`config.mk`:
```
export PLATFORM = asap7
export DESIGN_NAME = tdm_demux_1to8_flat
export DESIGN_NICKNAME = d
export VERILOG_FILES = /design/src/rtl/tdm_demux_1to8_if.sv /design/src/rtl/tdm_demux_1to8.sv /design/src/flat_wrapper.sv
export SDC_FILE = /design/constraint.sdc
export NUM_CORES = 1
export LEC_CHECK = 0
export BUFFER_PORTS_ARGS = -buffer_cell BUFx2_ASAP7_75t_R
export CAP_MARGIN = 20
export CORE_ASPECT_RATIO = 0.9
export CORE_MARGIN = 0.5
export CORE_UTILIZATION = 40
export CORNER = TC
export DETAILED_ROUTE_END_ITERATION = 7
export GPL_TIMING_DRIVEN = 1
export PLACE_DENSITY_LB_ADDON = 0.25
export SETUP_SLACK_MARGIN = 20.0
export SLEW_MARGIN = 10
export SYNTH_ARGS = -nofsm -noshare
export SYNTH_HDL_FRONTEND = slang
export SYNTH_SLANG_ARGS = --single-unit
```
`constraint.sdc`:
```
# times in ps, capacitances in fF
create_clock -name clk -period 367 [get_ports clk]
set_input_delay 73.4 -clock clk [delete_from_list [all_inputs] [get_ports clk]]
set_output_delay 73.4 -clock clk [all_outputs]
set_load 5 [all_outputs]
```
`src/rtl/tdm_demux_1to8_if.sv`:
```
// Bus bundle for the 1-to-8 TDM demultiplexer: serial word input side and
// the registered frame outputs.
interface tdm_demux_1to8_if #(
  parameter int W = 3
);
  logic [W-1:0] din;
  logic         din_valid;
  logic         frame_start;
  logic [W-1:0] y1;
  logic [W-1:0] y2;
  logic [W-1:0] y3;
  logic [W-1:0] y4;
  logic [W-1:0] y5;
  logic [W-1:0] y6;
  logic [W-1:0] y7;
  logic [W-1:0] y8;
  logic [2:0]   slot;
  logic         frame_valid;
  logic         frame_err;

  modport master (
    output din, din_valid, frame_start,
    input  y1, y2, y3, y4, y5, y6, y7, y8, slot, frame_valid, frame_err
  );

  modport slave (
    input  din, din_valid, frame_start,
    output y1, y2, y3, y4, y5, y6, y7, y8, slot, frame_valid, frame_err
  );
endinterface

```
`src/rtl/tdm_demux_1to8.sv`:
```
// Collects eight time-multiplexed words into a shadow frame and publishes
// them on y1..y8 only when the frame completes; frame_start mid-frame resyncs.
//
// state  | meaning
// IDLE   | waiting for a valid word with frame_start (slot 0)
// RECV   | collecting slots 1..7
module tdm_demux_1to8 #(
  parameter int W = 3
) (
  input  logic               clk,
  input  logic               reset,
  tdm_demux_1to8_if.slave    bus
);

  localparam logic [0:0] S_IDLE = 1'b0;
  localparam logic [0:0] S_RECV = 1'b1;

  logic [0:0]   r_state;
  logic [2:0]   r_slot;
  logic [W-1:0] r_shadow [0:6];
  logic [W-1:0] r_y      [0:7];
  logic         r_frame_valid;
  logic         r_frame_err;

  always_ff @(posedge clk or posedge reset) begin
    if (reset) begin
      r_state       <= S_IDLE;
      r_slot        <= 3'd0;
      r_frame_valid <= 1'b0;
      r_frame_err   <= 1'b0;
      for (int i = 0; i < 7; i++) r_shadow[i] <= '0;
      for (int i = 0; i < 8; i++) r_y[i] <= '0;
    end else begin
      r_frame_valid <= 1'b0;
      r_frame_err   <= 1'b0;
      if (bus.din_valid) begin
        case (r_state)
          S_IDLE: begin
            if (bus.frame_start) begin
              r_shadow[0] <= bus.din;
              r_slot      <= 3'd1;
              r_state     <= S_RECV;
            end
          end
          default: begin
            // A new frame_start always wins, even on the slot-7 word.
            if (bus.frame_start) begin
              r_frame_err <= 1'b1;
              r_shadow[0] <= bus.din;
              r_slot      <= 3'd1;
            end else if (r_slot == 3'd7) begin
              for (int i = 0; i < 7; i++) r_y[i] <= r_shadow[i];
              r_y[7]        <= bus.din;
              r_frame_valid <= 1'b1;
              r_slot        <= 3'd0;
              r_state       <= S_IDLE;
            end else begin
              r_shadow[r_slot] <= bus.din;
              r_slot           <= r_slot + 3'd1;
            end
          end
        endcase
      end
    end
  end

  assign bus.y1          = r_y[0];
  assign bus.y2          = r_y[1];
  assign bus.y3          = r_y[2];
  assign bus.y4          = r_y[3];
  assign bus.y5          = r_y[4];
  assign bus.y6          = r_y[5];
  assign bus.y7          = r_y[6];
  assign bus.y8          = r_y[7];
  assign bus.slot        = r_slot;
  assign bus.frame_valid = r_frame_valid;
  assign bus.frame_err   = r_frame_err;

endmodule

```
`src/flat_wrapper.sv`:
```
// flat-port wrapper written by rule: the top's interface ports become plain ports
module tdm_demux_1to8_flat 
#(
  parameter int W = 3
)
  (clk, reset, bus_din, bus_din_valid, bus_frame_start, bus_y1, bus_y2, bus_y3, bus_y4, bus_y5, bus_y6, bus_y7, bus_y8, bus_slot, bus_frame_valid, bus_frame_err);
  tdm_demux_1to8_if #(.W(W)) bus_i ();
  input  logic clk;
  input  logic reset;
  input wire logic [$bits(bus_i.din)-1:0] bus_din;
  input wire logic [$bits(bus_i.din_valid)-1:0] bus_din_valid;
  input wire logic [$bits(bus_i.frame_start)-1:0] bus_frame_start;
  output wire logic [$bits(bus_i.y1)-1:0] bus_y1;
  output wire logic [$bits(bus_i.y2)-1:0] bus_y2;
  output wire logic [$bits(bus_i.y3)-1:0] bus_y3;
  output wire logic [$bits(bus_i.y4)-1:0] bus_y4;
  output wire logic [$bits(bus_i.y5)-1:0] bus_y5;
  output wire logic [$bits(bus_i.y6)-1:0] bus_y6;
  output wire logic [$bits(bus_i.y7)-1:0] bus_y7;
  output wire logic [$bits(bus_i.y8)-1:0] bus_y8;
  output wire logic [$bits(bus_i.slot)-1:0] bus_slot;
  output wire logic [$bits(bus_i.frame_valid)-1:0] bus_frame_valid;
  output wire logic [$bits(bus_i.frame_err)-1:0] bus_frame_err;
  assign bus_i.din = bus_din;
  assign bus_i.din_valid = bus_din_valid;
  assign bus_i.frame_start = bus_frame_start;
  assign bus_y1 = bus_i.y1;
  assign bus_y2 = bus_i.y2;
  assign bus_y3 = bus_i.y3;
  assign bus_y4 = bus_i.y4;
  assign bus_y5 = bus_i.y5;
  assign bus_y6 = bus_i.y6;
  assign bus_y7 = bus_i.y7;
  assign bus_y8 = bus_i.y8;
  assign bus_slot = bus_i.slot;
  assign bus_frame_valid = bus_i.frame_valid;
  assign bus_frame_err = bus_i.frame_err;
  tdm_demux_1to8 #(.W(W)) u_core (.clk(clk), .reset(reset), .bus(bus_i));
endmodule
```
==> key figures, run 1 <==
Timing
  – Final Setup Violations: 0
  – Slew headroom: 32.58%
  – Clock skew: 6.359 ps
  – Period minus WS final: 302.8 ps
  – Slew @ Worst Pin: 215.8 ps
  – Final WS setup: 64.23 ps
  – RSZ-0062 raised after global routing: no
  – Final hold violation count: 0
  – Max frequency: 3303 MHz
  – Setup TNS: 0 ps
  – Hold slack: 39.59 ps
  – Tcrit/Tclk final: 82.50%
  – Pins over their slew limit: 0

Synth
  – Largest family of logic cells by synthesized area: simple AND/OR/NAND/NOR gates
  – Adder-Cell Fraction of Synth Area: 0%
  – Post-synthesis cell type count: 26
  – Mapped Area: 35.18 µm²
  – Ys Warns: 1
  – Post-synthesis xor/xnor area fraction: 0%
  – Sequential area share after synthesis: 54.95%
  – Seq cells post-synth: 51
  – Post-Syn Area per Cell: 0.1571 µm²
  – Gate count after technology mapping: 224
  – Simple-gate portion of the synthesized area: 17.45%
  – Compound-Gate Fraction of Synth Area: 17.24%

Layout
  – Design area: 40.84 µm²
  – Final core utilization: 48.09%
  – Layout cell share with drive strength beyond 1: 32.57%
  – Area of the multi-input gates: 12.20 µm²
  – Layout Nets: 311
  – Max reg flops: 21
  – Non-Filler Instances: 368
  – Fill cells: 469
  – Antenna Cells: 0
  – Area delta synth->final: 16.08%
  – Register Area: 19.33 µm²
  – Register with the most flip-flops: u_core.r_shadow
  – Commonest non-fill, non-tap cells in the layout: DFFASRHQNx1 (51), TIEHIx1 (51), BUFx2 (41), INVx1 (39), OA21x2 (31)

Setup path
  – WP data required: 294 ps
  – CP peak stage delay: 80 ps
  – FF-to-FF Start: u_core.bus.slot[0]
  – Setup crit end kind: output port
  – RR Endpoint: u_core.bus.y8[0]
  – Critical path launch point type: flop
  – Crit-path cells: INVx1 > BUFx2
  – Slowest CP cell: DFFASRHQNx1
  – Max FO, Critical Path: 10
  – Setup slack, reg-to-reg: 78 ps
  – FF-to-FF path depth: 5
  – CP arrival: 229 ps
  – Worst Path Class, Setup: reg -> out

Placement
  – Dpl hpwl: 385.9 µm
  – PortBufs: 35
  – Gp weighted congestion: 0.5113
  – Placed inst area: 40.33 µm²
  – Pre-CTS WS: 58.92 ps
  – Dpl cells: 361

Min path
  – Worst hold path class: in -> reg
  – Hold depth: 2
  – Hold endpoint: u_core.bus.frame_err
  – Hold Startpoint: bus_din_valid

GRT
  – GRT overflow: 0
  – Vias in the first global route: 1,925
  – Largest net degree at the start of global routing: 52
  – First-pass GRT wire length: 915 µm
  – GRT Overall Usage: 6.578%

Outcome
  – Result of the run: complete, no violations

Detailed routing
  – Post-DRT Antenna Nets: 0
  – Via/cell ratio: 5.848
  – First DRT Iteration DRCs: 23
  – Average wire per standard cell: 1.516 µm
  – Drt pass-1 iters: 2
  – # DRC: 0
  – Via Count: 2,152
  – Final Routed Wirelength: 558 µm

Pwr
  – Leak: 28.35 nW
  – Power Density: 16,800 mW/mm²
  – Worst IR drop on VDD: 0.004138 V
  – Total power: 0.6863 mW

Floorplan
  – Boundary pin count: 36
  – Die H: 9.897 µm
  – Die Wd: 10.89 µm
  – Die Area: 107.7 µm²
  – Core area: 84.91 µm²
  – Initial core utilization: 41.43%
  – Row count: 32

Clocking
  – CTS tree: done
  – CTS root buffer: BUFx2
  – Register clock-pin slew on the reported worst setup and hold paths: 40 ps
  – Post-CTS setup buffers: 0
  – Clock latency on the worst-skew pair: 56 ps
  – Cts repair resizes: 0
  – # hold bufs at CTS: 0
  – CTS max path bufs: 2
  – CTS buffer count: 5
  – Htree depth: 2
  – Clock sinks: 51

Flow run
  – MaxCap Viol Count: 0
-- worst max-delay path: cells and delay by family (launching register included) --
kind | cells | cell delay, ps
buffers and inverters | 2 | 93
DFF | 1 | 80
-- worst max-delay path by stage --
stage	from	end	depth (start not counted)	slack (ps)
global placement	bus_frame_start	u_core.bus.y8[0]	6	61
detailed placement	bus_frame_start	u_core.bus.y8[0]	6	59
floorplan	u_core.bus.slot[0]	u_core.r_shadow[0]	5	118
finish	u_core.bus.slot[0]	bus_slot[0]	2	64
CTS	u_core.bus.slot[0]	bus_slot[0]	2	63
global route	u_core.bus.slot[0]	bus_slot[0]	2	55
-- cells in the mapped netlist --
cell type     n  area, µm²
INVx4         1    0.08748
BUFx12f       2     0.5249
DFFASRHQNx1  51      19.33
OAI21x1       3     0.3499
INVx1        40      1.750
NAND2x1      22      1.925
NOR3x1        1     0.1604
AO22x1        1     0.1312
AND4x1        1     0.1021
TIEHIx1       1    0.04374
AND2x2        1    0.08748
OA211x2       3     0.3499
AOI21x1      14      1.633
OR3x1         5     0.4374
AND3x1        1    0.08748
BUFx6f        4     0.5832
BUFx2         7     0.5103
BUFx3         1    0.08748
OA21x2       31      3.164
OR5x1         4     0.4666
NOR2x1        2     0.1750
OR2x2         5     0.4374
AND2x4       12      1.750
AO21x1        5     0.4374
INVx2         1    0.05832
OR4x1         5     0.5103
-- kinds of logic (layout without fill, tap and decap cells) --
family	count (synthesis)	count (layout)
DFF	51	51
AOI/OAI and AO/OA	57	57
and+or+nand+nor	59	59
other	1	51
buffers and inverters	56	86
-- power breakdown --
group          switching, mW  internal [mW]  leakage [nW]
sequential            0.0500          0.266          9.72
clock                 0.0488         0.0178         0.486
combinational          0.161          0.143          18.1
-- final cells by class --
| type | count | area share, % |
|---|---|---|
| Multi-Input combinational cell | 116 | 29.88 |
| Tap cell | 64 | 4.570 |
| Clock buffer | 6 | 1.071 |
| Inverter | 42 | 4.677 |
| Sequential cell | 51 | 47.34 |
| Timing Repair Buffer | 37 | 6.819 |
| Tie cell | 51 | 5.462 |
| Clock inverter | 1 | 0.1785 |
-- per-layer routing --
layer / routed length (µm) / GRT usage (%) / up-vias
M7: 0 / 0 / -
M6: 0 / 0 / 0
M5: 14 / 1.873 / 0
M4: 34 / 2.168 / 26
M3: 261 / 12.14 / 88
M2: 246 / 16.27 / 1224
M1: - / - / 814
No activity file was read; power rests on OpenSTA's default activity.
==> run 2, diff against run 1 <==
--- a/config.mk
+++ b/config.mk
@@ -5,6 +5,7 @@
 export SDC_FILE = /design/constraint.sdc
 export NUM_CORES = 1
 export LEC_CHECK = 0
+export ABC_AREA = 1
 export BUFFER_PORTS_ARGS = -buffer_cell BUFx2_ASAP7_75t_R
 export CAP_MARGIN = 20
 export CORE_ASPECT_RATIO = 0.9
==> constraint.sdc (replaced) <==
# times in ps, capacitances in fF
create_clock -name clk -period 275 [get_ports clk]
set_input_delay 55 -clock clk [delete_from_list [all_inputs] [get_ports clk]]
set_output_delay 55 -clock clk [all_outputs]
set_load 5 [all_outputs]
==> run 2 against run 1 <==
Area after synthesis up 9.1%. Final cell count increased by 12%. Critical endpoint is now u_core.r_shadow[6]. Combinational power grew 38%. Clock skew fell by 0.78 ps. Clock power increased by 77%. Power up 33%. Register-to-register slack got worse by 46 ps. Highest routed layer unchanged. Utilization grew 0.28 points. Worst setup slack worse by 32 ps.
==> key figures, run 2 <==
Outcome
  – Result of the run: complete, no violations

Detailed routing
  – M3 wire length: 310 µm (+19%)
  – Routed wl M4: 38 µm (+12%)
  – Final Routed Wirelength: 605 µm (+8.4%)
  – Post-DRT Antenna Nets: 0 (unchanged)
  – First DRT Iteration DRCs: 56 (+140%)
  – # DRC: 0 (unchanged)
  – Via/cell ratio: 5.678 (-2.9%)
  – Drt pass-1 iters: 2 (unchanged)
  – M2 wire length: 240 µm (-2.4%)
  – Average wire per standard cell: 1.465 µm (-3.4%)
  – Via Count: 2,345 (+9.0%)

Clocking
  – Htree depth: 2 (unchanged)
  – CTS max path bufs: 2 (unchanged)
  – CTS tree: done
  – CTS root buffer: BUFx2
  – CTS buffer count: 5 (unchanged)
  – Clock latency on the worst-skew pair: 57 ps (about the same)
  – Clock sinks: 51 (unchanged)
  – Register clock-pin slew on the reported worst setup and hold paths: 45 ps (+5 ps)

Placement
  – Gp weighted congestion: 0.5117 (about the same)
  – Dpl cells: 402 (+11%)
  – PortBufs: 35 (unchanged)
  – Dpl hpwl: 445.3 µm (+15%)

Timing
  – Final hold violation count: 0 (unchanged)
  – Slew @ Worst Pin: 103.9 ps (-111.8 ps)
  – RSZ-0062 raised after global routing: no
  – Pins over their slew limit: 0 (unchanged)
  – Period minus WS final: 242.9 ps
  – Tcrit/Tclk final: 88.33%
  – Slew headroom: 67.53% (+35 points)
  – Max frequency: 4117 MHz
  – Final Setup Violations: 0 (unchanged)
  – Clock skew: 5.575 ps (-0.7844 ps)
  – Setup TNS: 0 ps (unchanged)

Flow run
  – MaxCap Viol Count: 0 (unchanged)

Setup path
  – Crit-path cells: NOR2x2 > NAND2x2 > BUFx3 > NOR2x1 > NAND2x1 > OAI21x1
  – CP arrival: 281 ps (+51 ps)
  – Setup crit end kind: flop
  – Cell family with most CP delay: simple AND/OR/NAND/NOR gates
  – WP data required: 313 ps (+19 ps)
  – CP bufs+invs: 1 (-1)
  – Critical path launch point type: flop
  – Worst Path Class, Setup: reg -> reg
  – Max FO, Critical Path: 11 (+1)
  – CP peak stage delay: 78 ps (-2 ps)
  – Slowest CP cell: DFFASRHQNx1

Synth
  – Ys Warns: 1 (unchanged)
  – Compound-Gate Fraction of Synth Area: 25.65% (+8.4 points)
  – Post-synthesis xor/xnor area fraction: 0% (unchanged)
  – Leading post-synthesis cells by cell area: DFFASRHQNx1 (50%), OAI21x1 (22%), INVx1 (5.9%)
  – Simple-gate portion of the synthesized area: 13.30% (-4.1 points)
  – Sequential area share after synthesis: 50.38% (-4.6 points)
  – Post-synthesis cell type count: 23 (-12%)
  – Top_reg_cell synth: DFFASRHQNx1
  – Seq cells post-synth: 51 (unchanged)
  – Commonest cells in the netlist: OAI21x1 (74), INVx1 (52), DFFASRHQNx1 (51)
  – Post-Syn Area per Cell: 0.1499 µm² (-4.6%)
  – Synth area leader: DFFASRHQNx1
  – Gate count after technology mapping: 256 (+14%)
  – Cell with the most instances after synthesis: OAI21x1
  – Adder-Cell Fraction of Synth Area: 0% (unchanged)
  – Synth async-reset ratio: 100.0% (unchanged)
  – Largest family of logic cells by synthesized area: compound AO/OA/AOI/OAI gates
  – Yosys top cell area share: 50.38% (-4.6 points)
  – Mapped Area: 38.38 µm² (+9.1%)

Layout
  – Layout Nets: 351 (+13%)
  – Commonest non-fill, non-tap cell in the layout: OAI21x1
  – Commonest non-fill, non-tap cells in the layout: OAI21x1 (74), INVx1 (51), DFFASRHQNx1 (51), TIEHIx1 (51), BUFx2 (40)
  – Layout cell share with drive strength beyond 1: 20.29% (-12 points)
  – Fill cells: 515 (+9.8%)
  – Max reg flops: 21 (unchanged)
  – Non-Filler Instances: 413 (+12%)
  – Register with the most flip-flops: u_core.r_shadow
  – Antenna Cells: 0 (unchanged)
  – Area delta synth->final: 18.73%

Floorplan
  – Core area: 94.19 µm² (+11%)
  – Die Area: 116.5 µm² (+8.2%)
  – Initial core utilization: 40.74% (-0.69 points)
  – Die H: 10.29 µm (+4.0%)
  – Die Wd: 11.32 µm (+4.0%)
  – Boundary pin count: 36 (unchanged)
  – Row count: 34 (+6.3%)

GRT
  – First-pass GRT wire length: 1007 µm (+10%)
  – Largest net degree at the start of global routing: 31 (-40%)
  – GRT overflow: 0 (unchanged)
  – Vias in the first global route: 2,155 (+12%)
  – GRT Overall Usage: 6.764% (+0.19 points)

Pwr
  – Worst IR drop on VDD: 0.005887 V (+42%)
  – Leak: 27.41 nW (-3.3%)
  – Power Density: 20,000 mW/mm² (+19%)

Min path
  – Worst hold path class: in -> async
-- run 2: cell count changes in the layout (fill, tap and decap cells not counted), sizes merged, moves of 4 or more --
cell | previous run | this run
NOR2 | 2 | 10
OR4 | 5 | 0
OR3 | 5 | 1
INV | 43 | 57
NAND3 | 0 | 10
AND2 | 13 | 3
OA21 | 31 | 3
BUF | 43 | 52
AOI21 | 14 | 4
OAI21 | 3 | 74
OR5 | 4 | 0
-- run 2: cell families (layout without fill, tap and decap cells) --
group / count (synthesis) / after routing
AOI/OAI and AO/OA: 86 / 86
buffers and inverters: 70 / 109
DFF: 51 / 51
and+or+nand+nor: 48 / 48
other: 1 / 51
-- run 2: routing by layer --
layer	global-route usage [%]	vias to the layer above	share of wire [%]
M3	13.16	89	51
M1	-	920	-
M5	1.795	0	2.5
M4	1.734	25	6.3
M6	0	0	0
M7	0	-	0
M2	16.61	1311	40
-- run 2: layout make-up --
type / instances / area (µm²) / area share (%)
clock buffer: 7 / 0.7436 / 1.632
clock inverter: 1 / 0.07290 / 0.1600
inverter: 56 / 2.537 / 5.568
multi-input combinational: 134 / 15.00 / 32.93
sequential: 51 / 19.33 / 42.43
tap: 68 / 1.983 / 4.352
tie: 51 / 2.231 / 4.896
timing repair buffer: 45 / 3.660 / 8.032
-- run 2: final timing paths --
check                                   startpoint                     end  slack, ps  cells after the start
max in group asynchronous                    reset     u_core.r_shadow[19]        183                      3
worst max-delay path                u_core.r_state      u_core.r_shadow[6]         32                      6
worst max register to register      u_core.r_state      u_core.r_shadow[6]         32                      6
worst min-delay path                         reset  u_core.bus.frame_valid          8                      2
worst min register to register  u_core.r_shadow[2]        u_core.bus.y7[2]         46                      1
min in group clk                   bus_frame_start    u_core.bus.frame_err         13                      2
-- run 2: power breakdown --
part,total [mW],internal (mW),switching (mW)
logic,0.420,0.137,0.283
registers,0.373,0.324,0.0495
clock network,0.118,0.0476,0.0701
total,0.911,0.508,0.403
-- run 2: per-stage QoR --
step / area (µm²) / power (mW) / util [%] / hold WS, ps / setup WS [ps]
floorplan: 40.56 / 0.7205 / - / 54.83 / 38.61
global placement: 44.43 / 0.7998 / 47.17 / 55.69 / 19.74
global route: 45.56 / 0.9482 / 48.37 / 7.024 / 22.02
CTS: 45.50 / 0.9184 / 48.31 / 9.339 / 24.29
finish: 45.56 / 0.9112 / 48.37 / 7.656 / 32.10
detailed placement: 44.43 / 0.8030 / 47.17 / 55.93 / 17.08
-- run 2: what timing repair did --
item / CTS / global route
gates resized for setup: 0 / 1
hold buffers: 0 / 0
endpoints found under the setup margin: 8 / 6
setup buffers: 3 / 0
==> run 3, diff against run 2 <==
--- a/config.mk
+++ b/config.mk
@@ -14,6 +14,7 @@
 export CORNER = TC
 export DETAILED_ROUTE_END_ITERATION = 7
 export GPL_TIMING_DRIVEN = 1
+export MAX_ROUTING_LAYER = M5
 export PLACE_DENSITY_LB_ADDON = 0.25
 export SETUP_SLACK_MARGIN = 20.0
 export SLEW_MARGIN = 10
==> run 3 against run 2 <==
Sequential cell count unchanged. Combinational power is essentially flat. Sequential share of layout area hardly changed.
==> key figures, run 3 (synthesis results as in run 2) <==
Outcome
  – Result of the run: complete, no violations

Clocking
  – CTS tree: done
  – CTS max path bufs: 2 (unchanged)
  – # hold bufs at CTS: 0 (unchanged)
  – CTS buffer count: 5 (unchanged)
  – Register clock-pin slew on the reported worst setup and hold paths: 48 ps (+3 ps)
  – Clock sinks: 51 (unchanged)
  – Clock latency on the worst-skew pair: 57 ps (about the same)
  – Htree depth: 2 (unchanged)
  – CTS root buffer: BUFx2

Setup path
  – Setup crit end kind: flop
  – Max FO, Critical Path: 11 (unchanged)
  – Critical path launch point type: flop
  – Worst Path Class, Setup: reg -> reg
  – CP arrival: 284 ps (+4 ps)
  – WP data required: 313 ps (about the same)

Floorplan
  – Core area: 94.19 µm² (unchanged)
  – Die Wd: 11.32 µm (unchanged)
  – Boundary pin count: 36 (unchanged)
  – Die Area: 116.5 µm² (unchanged)
  – Initial core utilization: 40.74% (unchanged)
  – Die H: 10.29 µm (unchanged)
  – Row count: 34 (unchanged)

Detailed routing
  – Via/cell ratio: 5.593 (-1.5%)
  – Final Routed Wirelength: 586 µm (-3.1%)
  – Average wire per standard cell: 1.419 µm (-3.1%)
  – Post-DRT Antenna Nets: 0 (unchanged)
  – Via Count: 2,310 (-1.5%)
  – # DRC: 0 (unchanged)
  – Drt pass-1 iters: 2 (unchanged)
  – First DRT Iteration DRCs: 61 (+8.9%)

GRT
  – First-pass GRT wire length: 991 µm (-1.6%)
  – GRT Overall Usage: 8.577% (+1.8 points)
  – Vias in the first global route: 2,151 (-0.19%)
  – GRT overflow: 0 (unchanged)
  – Largest net degree at the start of global routing: 31 (unchanged)

Pwr
  – Worst IR drop on VDD: 0.005901 V (+0.24%)
  – Combinational Power Share: 46.3% (+0.2 points)
  – Leak: 27.37 nW (-0.16%)
  – Clock share of power: 12.7% (-0.2 points)
  – P_sw: 0.4016 mW (-0.27%)
  – Power Density: 19,920 mW/mm² (-0.39%)
  – Total power: 0.9073 mW (-0.42%)
  – Int Pwr: 0.5056 mW (-0.55%)
  – Net Sw Frac: 44.27% (+0.069 points)
  – Sequential Power Share: 41.1% (+0.2 points)

Layout
  – Area delta synth->final: 18.69% (about the same)
  – Commonest non-fill, non-tap cells in the layout: OAI21x1 (74), INVx1 (51), DFFASRHQNx1 (51), TIEHIx1 (51), BUFx2 (40)
  – Fill cells: 517 (+0.39%)
  – Register with the most flip-flops: u_core.r_shadow
  – Layout cell share with drive strength beyond 1: 20.29% (unchanged)
  – Final core utilization: 48.36% (about the same)
  – Commonest non-fill, non-tap cell in the layout: OAI21x1
  – Antenna Cells: 0 (unchanged)
  – Layout Nets: 351 (unchanged)
  – Max reg flops: 21 (unchanged)

Timing
  – Period minus WS final: 246.4 ps (+3.531 ps)
  – Setup TNS: 0 ps (unchanged)
  – Slew @ Worst Pin: 104.7 ps (+0.8300 ps)
  – Hold slack: 6.622 ps (-1.034 ps)
  – Clock skew: 5.171 ps (-0.4038 ps)
  – RSZ-0062 raised after global routing: no
  – Max frequency: 4058 MHz (-1.4%)
  – Pins over their slew limit: 0 (unchanged)
  – Tcrit/Tclk final: 89.61% (+1.3 points)
  – Final Setup Violations: 0 (unchanged)
  – Slew headroom: 67.27% (-0.26 points)
  – Final hold violation count: 0 (unchanged)

Placement
  – Gp weighted congestion: 0.5271 (+3.0%)
  – Dpl hpwl: 444.7 µm (-0.13%)
  – PortBufs: 35 (unchanged)

Flow run
  – MaxCap Viol Count: 0 (unchanged)

Min path
  – Worst hold path class: in -> async
[run 3: critical path, cell delays in order (launching register included)]
cell,delay (ps)
DFFASRHQNx1,78
NOR2x2,24
NAND2x2,21
BUFx3,38
NOR2x1,25
NAND2x1,22
OAI21x1,16
[run 3: repair_timing]
action                                  CTS  global route
gates cloned                              0             0
setup buffers                             3             0
endpoints found under the setup margin    8             6
resized for setup                         0             1
[run 3: metrics by stage]
stage | instance area [µm²] | setup WS (ps) | cells
final | 45.55 | 28.57 | 413
after global routing | 45.55 | 24.57 | 413
after CTS | 45.49 | 25.65 | 413
after detailed placement | 44.43 | 16.43 | 402
after global placement | 44.43 | 19.67 | 402
after floorplan | 40.56 | 38.61 | 306
[run 3: power groups by stage]
stage | Clock, mW | Sequential (mW) | Combinational [mW]
global placement | 0 | 0.384 | 0.416
global route | 0.121 | 0.379 | 0.444
CTS | 0.116 | 0.374 | 0.426
finish | 0.115 | 0.373 | 0.420
detailed placement | 0 | 0.385 | 0.419
floorplan | 0 | 0.377 | 0.344
[run 3: path summary, 6_finish.rpt]
path,slack [ps],start,end,depth (start not counted)
worst max-delay path,29,u_core.r_state,u_core.r_shadow[5],6
worst min-delay path,7,reset,u_core.bus.frame_valid,2
worst max register to register,29,u_core.r_state,u_core.r_shadow[5],6
worst min register to register,46,u_core.r_shadow[8],u_core.bus.y5[2],1
max in group asynchronous,179,reset,u_core.r_shadow[1],3
min in group clk,13,bus_frame_start,u_core.bus.frame_err,2
[run 3: routing by layer]
metal	vias up	track usage, %	wire [µm]
M1	920	-	-
M2	1285	16.10	240
M3	80	12.74	298
M4	25	1.840	30
M5	0	1.830	17
M6	0	-	0
M7	-	-	0
[run 3: cell type report]
type	instances	area (µm²)	share of cell area [%]
Tie cell	51	2.231	4.898
Clock buffer	7	0.7144	1.569
Inverter	56	2.537	5.570
Timing Repair Buffer	45	3.660	8.035
Clock inverter	1	0.08748	0.1921
Tap cell	68	1.983	4.353
Sequential cell	51	19.33	42.45
Multi-Input combinational cell	134	15.00	32.94
